File: src/rtl/c_xbar_conn_ctrl_pkg.sv
// Shared constants and helpers for the crossbar connection controller.
// Provides the reset-type encodings and the clogb width helper.
package c_xbar_conn_ctrl_pkg;

    localparam int RESET_TYPE_ASYNC = 0;
    localparam int RESET_TYPE_SYNC  = 1;

    function automatic int clogb(input int value);
        int r;
        r = 0;
        for (int k = 0; k < 31; k++) begin
            if ((1 << k) < value) begin
                r = k + 1;
            end
        end
        return (r < 1) ? 1 : r;
    endfunction

endpackage

File: src/rtl/c_xbar_conn_port.sv
// Per-input connection tracker: IDLE/CONN state, held destination,
// request row decode and transfer acknowledge.
module c_xbar_conn_port
    import c_xbar_conn_ctrl_pkg::*;
#(
    parameter int num_ports = 8,
    parameter int idx_w     = clogb(num_ports)
) (
    input  logic                 clk,
    input  logic                 reset,
    input  logic                 active,
    input  logic                 valid,
    input  logic                 head,
    input  logic                 tail,
    input  logic [idx_w-1:0]     dest,
    input  logic [num_ports-1:0] out_ready,
    input  logic [num_ports-1:0] lock,
    input  logic [num_ports-1:0] gnt,
    output logic [num_ports-1:0] req,
    output logic [num_ports-1:0] sel,
    output logic                 ack,
    output logic                 conn,
    output logic [idx_w-1:0]     conn_dest
);

    typedef enum logic {IDLE, CONN} state_t;

    state_t               state;
    logic [num_ports-1:0] dec;
    logic [num_ports-1:0] cdec;
    logic                 take;

    // One-hot decodes; an out-of-range index simply matches no column.
    always_comb begin
        dec  = '0;
        cdec = '0;
        for (int j = 0; j < num_ports; j++) begin
            dec[j]  = (dest == idx_w'(j));
            cdec[j] = (conn_dest == idx_w'(j));
        end
    end

    always_comb begin
        req  = '0;
        sel  = '0;
        ack  = 1'b0;
        take = 1'b0;
        if (state == IDLE) begin
            if (valid && head) begin
                req = dec & out_ready & ~lock;
            end
            take = |(req & gnt);
            if (take) begin
                sel = req;
                ack = 1'b1;
            end
        end else if (valid && |(cdec & out_ready)) begin
            sel = cdec;
            ack = 1'b1;
        end
    end

    assign conn = (state == CONN);

    always_ff @(posedge clk or posedge reset) begin
        if (reset) begin
            state     <= IDLE;
            conn_dest <= '0;
        end else if (active) begin
            unique case (state)
                IDLE: begin
                    if (take && !tail) begin
                        state     <= CONN;
                        conn_dest <= dest;
                    end
                end
                CONN: begin
                    if (ack && tail) begin
                        state <= IDLE;
                    end
                end
                default: state <= IDLE;
            endcase
        end
    end

endmodule

File: src/rtl/c_xbar_conn_ctrl.sv
// Packet connection controller in front of an external switch allocator;
// holds granted input-to-output paths until the tail flit crosses.
module c_xbar_conn_ctrl
    import c_xbar_conn_ctrl_pkg::*;
#(
    parameter int num_ports = 8
) (
    input  logic                                  clk,
    input  logic                                  reset,
    input  logic                                  active,
    input  logic [num_ports-1:0]                  req_valid,
    input  logic [num_ports-1:0]                  req_head,
    input  logic [num_ports-1:0]                  req_tail,
    input  logic [num_ports*clogb(num_ports)-1:0] req_dest,
    input  logic [num_ports-1:0]                  out_ready,
    output logic [num_ports*num_ports-1:0]        alloc_req,
    input  logic [num_ports*num_ports-1:0]        alloc_gnt,
    output logic                                  alloc_update,
    output logic [num_ports*num_ports-1:0]        xbar_sel,
    output logic [num_ports-1:0]                  in_ack
);

    localparam int port_idx_width = clogb(num_ports);

    logic [num_ports-1:0]      conn;
    logic [port_idx_width-1:0] conn_dest [num_ports];
    logic [num_ports-1:0]      lock;

    // Locks come from registered state only, so a released output is
    // grantable the cycle after its tail, never the same cycle.
    always_comb begin
        lock = '0;
        for (int i = 0; i < num_ports; i++) begin
            for (int j = 0; j < num_ports; j++) begin
                if (conn[i] && conn_dest[i] == port_idx_width'(j)) begin
                    lock[j] = 1'b1;
                end
            end
        end
    end

    assign alloc_update = active & (|alloc_gnt);

    for (genvar i = 0; i < num_ports; i++) begin : g_port
        c_xbar_conn_port #(
            .num_ports (num_ports),
            .idx_w     (port_idx_width)
        ) u_port (
            .clk       (clk),
            .reset     (reset),
            .active    (active),
            .valid     (req_valid[i]),
            .head      (req_head[i]),
            .tail      (req_tail[i]),
            .dest      (req_dest[i*port_idx_width +: port_idx_width]),
            .out_ready (out_ready),
            .lock      (lock),
            .gnt       (alloc_gnt[i*num_ports +: num_ports] & ~lock),
            .req       (alloc_req[i*num_ports +: num_ports]),
            .sel       (xbar_sel[i*num_ports +: num_ports]),
            .ack       (in_ack[i]),
            .conn      (conn[i]),
            .conn_dest (conn_dest[i])
        );
    end

endmodule

File: config.mk
export PLATFORM = asap7
export DESIGN_NAME = c_xbar_conn_ctrl
export DESIGN_NICKNAME = d
export VERILOG_FILES = /design/src/rtl/c_xbar_conn_ctrl_pkg.sv /design/src/rtl/c_xbar_conn_port.sv /design/src/rtl/c_xbar_conn_ctrl.sv
export SDC_FILE = /design/constraint.sdc
export NUM_CORES = 1
export LEC_CHECK = 0
export ABC_AREA = 1
export ABC_CLOCK_PERIOD_IN_PS = 410
export BUFFER_PORTS_ARGS = -buffer_cell BUFx4_ASAP7_75t_R
export CORE_MARGIN = 1
export CORE_UTILIZATION = 57
export CORNER = TC
export DETAILED_ROUTE_END_ITERATION = 8
export PLACE_DENSITY = 0.93
export SKIP_CTS_REPAIR_TIMING = 1
export SYNTH_ARGS = -nofsm -noshare
export SYNTH_HDL_FRONTEND = slang
export SYNTH_SLANG_ARGS = --single-unit
File: constraint.sdc
# times in ps, capacitances in fF
create_clock -name clk -period 410 [get_ports clk]
set_input_delay 41 -clock clk [delete_from_list [all_inputs] [get_ports clk]]
set_output_delay 41 -clock clk [all_outputs]
set_load 1 [all_outputs]
After elaboration in Yosys (flattened, before gate mapping). Index checks and enable logic that the tools add are counted. Widths: inputs -> output; s select.

Bits in registers: 32. Input bits: 123. Output and inout port bits: 137. Word-level logic and storage cells: 491.

Eq/ne operators: 112. Mux-type cells: 168. Bitwise logic cells: 50. Reductions and logical operators: 145.

Operators with widths (number): $mux 8 (48); $and 8x8->8 (40); $eq 3x3->1 const B (64); $reduce_or 8->1 (16); $mux 1 (112); $eq 3x2->1 const B (32); $logic_and 1x1->1 (96); $reduce_or 64->1 (1); $eq 3x1->1 const B (16); $logic_not 3->1 (16); $reduce_and 3->1 (8); $pmux 1 s2 (8); $logic_not 1->1 (8); $not 1->1 (8); $not 8->8 (1); $and 1x1->1 (1).

Longest topological paths before layout.
Depth in word-level cells: 21. Depth in mapped cells: 15.

By module. Synthesis repeated with hierarchy kept, for this count alone.

Cells, all modules: 1516. Area, all modules: 175.499 µm².

Modules (own cells, without submodules): c_xbar_conn_port (instances 8, cells an instance 150, area an instance 17.817 µm², sequential area each 1.516 µm²); c_xbar_conn_ctrl (instances 1, cells an instance 316, area an instance 32.965 µm², sequential area each 0.000 µm²).

Worst setup path after synthesis. No wires, ideal clock.

Kind: flip-flop to output port. Start: reg g_port[5].u_port.conn_dest[0]. End: out in_ack[0]. Arrival: 341.9 ps. Data required time: 369.0 ps. Path slack: 27.1 ps. Stages on the path, launching flop included: 14. Buffers on the path: 2. Path through: DFFASRHQNx1 INVx3 NAND2x1 NOR3x1 NOR2x1 NAND2x1 NOR2x2 BUFx3 NAND3x1 NAND2x1 NOR2x1 AOI21x1 AO21x1 BUFx2.

Cells in the longest elaborated chain, start to end: 13. Elaborated cells on any way between the ends: 49.

Ends and longest elaborated chain: from (decl) (line c_xbar_conn_port.sv:23) `output logic [idx_w-1:0] conn_dest`; from (signal assigned) (line c_xbar_conn_port.sv:74) `conn_dest <= dest;`; $eq 3x1->1 (tied with other cells) (line c_xbar_conn_ctrl.sv:35) `if (conn[i] && conn_dest[i] == port_idx_width'(j)) begin`; $logic_and 1x1->1 (line c_xbar_conn_ctrl.sv:35); $mux 1 (3 in a row) (line c_xbar_conn_ctrl.sv:35); $not 8->8 * (line c_xbar_conn_port.sv:50, c_xbar_conn_ctrl.sv:58); $and 8x8->8 (line c_xbar_conn_port.sv:50) `req = dec & out_ready & ~lock;`; $mux 8 (line c_xbar_conn_port.sv:49) `if (valid && head) begin`; $mux 8 (line c_xbar_conn_port.sv:48) `if (state == IDLE) begin`; $and 8x8->8 * (line c_xbar_conn_port.sv:52) `take = |(req & gnt);`; $reduce_or 8->1 * (line c_xbar_conn_port.sv:52); $mux 1 * (line c_xbar_conn_port.sv:53) `if (take) begin`; $mux 1 * (line c_xbar_conn_port.sv:48); to (decl) (line c_xbar_conn_ctrl.sv:20) `output logic [num_ports-1:0] in_ack`.

Every way passes the cells marked *; elsewhere a longest branch is shown, timed or not. The select of a mux whose other input is x is not followed.

Final worst setup path.
Start: reg g_port[7].u_port.conn_dest[0]. End: out in_ack[3].

Cells in the longest elaborated chain, start to end: 11. Elaborated cells on any way between the ends: 33.

Ends and longest elaborated chain (line): from (decl) (c_xbar_conn_port.sv:23); from (signal assigned) (c_xbar_conn_port.sv:74); $eq 3x1->1 (tied with other cells) (c_xbar_conn_ctrl.sv:35); $logic_and 1x1->1 (c_xbar_conn_ctrl.sv:35); $mux 1 (c_xbar_conn_ctrl.sv:35); $not 8->8 * (c_xbar_conn_port.sv:50, c_xbar_conn_ctrl.sv:58); $and 8x8->8 (c_xbar_conn_port.sv:50); $mux 8 (c_xbar_conn_port.sv:49); $mux 8 (c_xbar_conn_port.sv:48); $and 8x8->8 * (c_xbar_conn_port.sv:52); $reduce_or 8->1 * (c_xbar_conn_port.sv:52); $mux 1 * (c_xbar_conn_port.sv:53); $mux 1 * (c_xbar_conn_port.sv:48).

Marked as above.

==> reports/results.ini <==
[synth]
netlist.area_leader.share_pct = 13.1
syn_area_per_cell_sq_um = 0.110
synth-seq-cells = 32
synthTopCellsByArea = NAND3x1 13%, NOR2x1 11%, NAND2x1 9.4%
synth_largest_area_cell = NAND3x1
synth_ff_type = DFFASRHQNx1
synth.yosys.seq_area_share_pct = 9.03
synthCells = 1222
synth_area_sq_um = 134
async_flop_share_pct = 100
ys_types = 37
ys_warn_count = 1

[routing]
routed_via_density = 8.64
wl_m2_um = 1430
wl_m4_um = 1250
drt_iter0_markers = 470
first_pass_iters = 6
drc = 0
num_vias = 15500
wl_m3_um = 2790
ant_nets = 0
wl_per_cell_um = 3.34
wl_um = 6010

[grt]
grt_max_degree = 33
grt_first_pass_wirelength_um = 6510
grt_pass1_vias = 12100
grt_remaining_overflow = 0
grtUsageTotal_pct = 17.4

[cells_and_area]
layout_common_cells = 212 x BUFx4, 156 x NOR2x1, 152 x BUFx3
final_core_util_pct = 83.3
nFillCells = 723
seqCellArea_sq_um = 12.1
layout_commonest_cell = BUFx4
areaGrowthSynthToFinish_pct = 43.2
nNetsFinal = 1811
drive_gt1_share_pct = 42.9
antennaDiodeCount = 0
fin_cells = 1798
multi_input_area_sq_um = 111

[placement]
gp_congestion = 0.664
hpwl_um = 3750
placedCellCount = 1627
io_buffers = 259
place_ws_ps = 0.768

[sta]
fin_ws_ps = -64.7
maxSlewViolCount = 0
finalSetupViolCount = 118
whs_ps = 15.8
tightest_slew_ps = 152
rsz0062_at_grt = yes
slew_headroom_pct = 52.6
max_freq_ghz = 2.11
fin_skew_ps = 3.68
hold_viol = 0
finalCriticalPeriod_ps = 475
finalCritPeriodShare_pct = 116

[min_path]
hp-class = primary input to flip-flop
holdPathStages = 3

[die]
die_w_um = 17.4
rows = 56
io_pins = 260
die-height_um = 17.4
start_util_pct = 58.1
coreArea_sq_um = 231
dieArea_sq_um = 301

[worst_setup_path]
path_depth = 15
worstPathCellList = BUFx3 -> BUFx6f -> BUFx6f -> NAND2x2 -> NOR3x1 -> NOR2x1 -> NAND2x1 -> NOR2x2 -> BUFx3 -> NAND3x1 -> NAND2x1 -> NOR2x1 -> AOI21x1 -> AO21x1 -> BUFx4
rr_worst_depth = 15
cp-end-kind = output port
cp-start-kind = flip-flop
crit_end = in_ack[3]
crit_start = g_port[7].u_port.conn_dest[0]
cp.arrival_ps = 434
r2r-end = g_port[1].u_port.conn_dest[0]
r2r_setup_slack_ps = -11
slowest_delay_ps = 64
crit_buf_inv = 5
cp_slowest_cell = DFFASRHQNx1
path_delay_family = simple AND/OR/NAND/NOR gates
worstPathRequired_ps = 369
path_class = flip-flop to output port
path_max_fanout = 6
r2r-start = g_port[6].u_port.conn_dest[2]

[power_and_ir_drop]
p_total_mw = 1.53
p_leak_nw = 213
ir_drop_mv = 3.90
powerDensity_nw_per_um2 = 7950

[clocking]
cts_buffer_depth = 2
cts_buffers = 5
clkTransAtPathRegs_ps = 22
cts-root-buf = BUFx4
cts_tree = built
clock-sinks = 32
htree_num_levels = 2
clkLatencyLatePin_ps = 58

[run]
cap_violations = 0

[status]
violations = negative setup slack
status = finished with violations

-- cell families after synthesis --
kind of cell,count (synthesis),synth area share (%)
compound gates,159,14.2
other cells,1,0.0326
buf+inv,261,13.5
flops,32,9.03
simple gates,769,63.3
-- power breakdown --
| group | leakage [nW] | total (mW) | switching, mW | internal [mW] |
|---|---|---|---|---|
| sequential | 4.95 | 0.143 | 0.0301 | 0.113 |
| clock | 0.597 | 0.0545 | 0.0323 | 0.0222 |
| combinational | 207 | 1.33 | 0.779 | 0.554 |
| total | 213 | 1.53 | 0.841 | 0.689 |
-- area by class of cell --
type / count / area share (%)
Multi-Input combinational cell: 929 / 57.9
Clock buffer: 5 / 0.265
Timing Repair Buffer: 500 / 28.1
Tap cell: 112 / 1.70
Tie cell: 32 / 0.727
Inverter: 186 / 4.91
Timing Repair inverter: 2 / 0.0606
Sequential cell: 32 / 6.30
-- metrics by stage --
| step | setup TNS [ps] | instance area, sq um |
|---|---|---|
| floorplan | 0 | 136 |
| global placement | 0 | 165 |
| detailed placement | 0 | 165 |
| CTS | -2446 | 165 |
| global route | -3105 | 192 |
| finish | -2488 | 192 |
-- synth_stat cells (4+ instances only) --
cell	count
AND2x2	25
AND3x1	106
AND4x1	40
AO21x1	17
AO22x1	42
AO32x1	22
AOI21x1	12
AOI22x1	5
BUFx12f	7
BUFx2	31
BUFx3	7
BUFx6f	27
DFFASRHQNx1	32
INVx1	155
INVx2	13
INVx3	12
NAND2x1	145
NAND2x2	34
NAND3x1	110
NOR2x1	173
NOR2x2	13
NOR3x1	76
OA21x2	4
OAI21x1	46
OAI22x1	10
OR3x1	16
OR4x1	19
OR5x1	9
-- routing by layer --
layer / vias to the layer above / part of all wire (%) / global-route usage, %
M7: - / 0.12 / 0
M6: 2 / 0.27 / 0
M1: 5000 / - / -
M2: 7694 / 24 / 36.8
M3: 2228 / 46 / 34.9
M5: 16 / 8.6 / 4.95
M4: 587 / 21 / 8.25
-- worst min path at each step --
stage | start | end
after CTS | req_dest[17] | g_port[5].u_port.conn_dest[2]
after global placement | req_dest[23] | g_port[7].u_port.conn_dest[2]
after floorplan | req_dest[22] | g_port[7].u_port.conn_dest[1]
after detailed placement | req_dest[17] | g_port[5].u_port.conn_dest[2]
after global routing | req_dest[23] | g_port[7].u_port.conn_dest[2]
final | req_dest[23] | g_port[7].u_port.conn_dest[2]
-- worst min-delay path: stages --
cell and delay (ps):
BUFx4 24, NAND3x1 14, NAND2x1 10
-- sequential cells by signal, indices dropped and copies added (netlist names) --
signal / count
g_port.u_port.conn_dest: 24
g_port.u_port.conn: 8
Note: power is estimated with default switching activity, not from simulation.
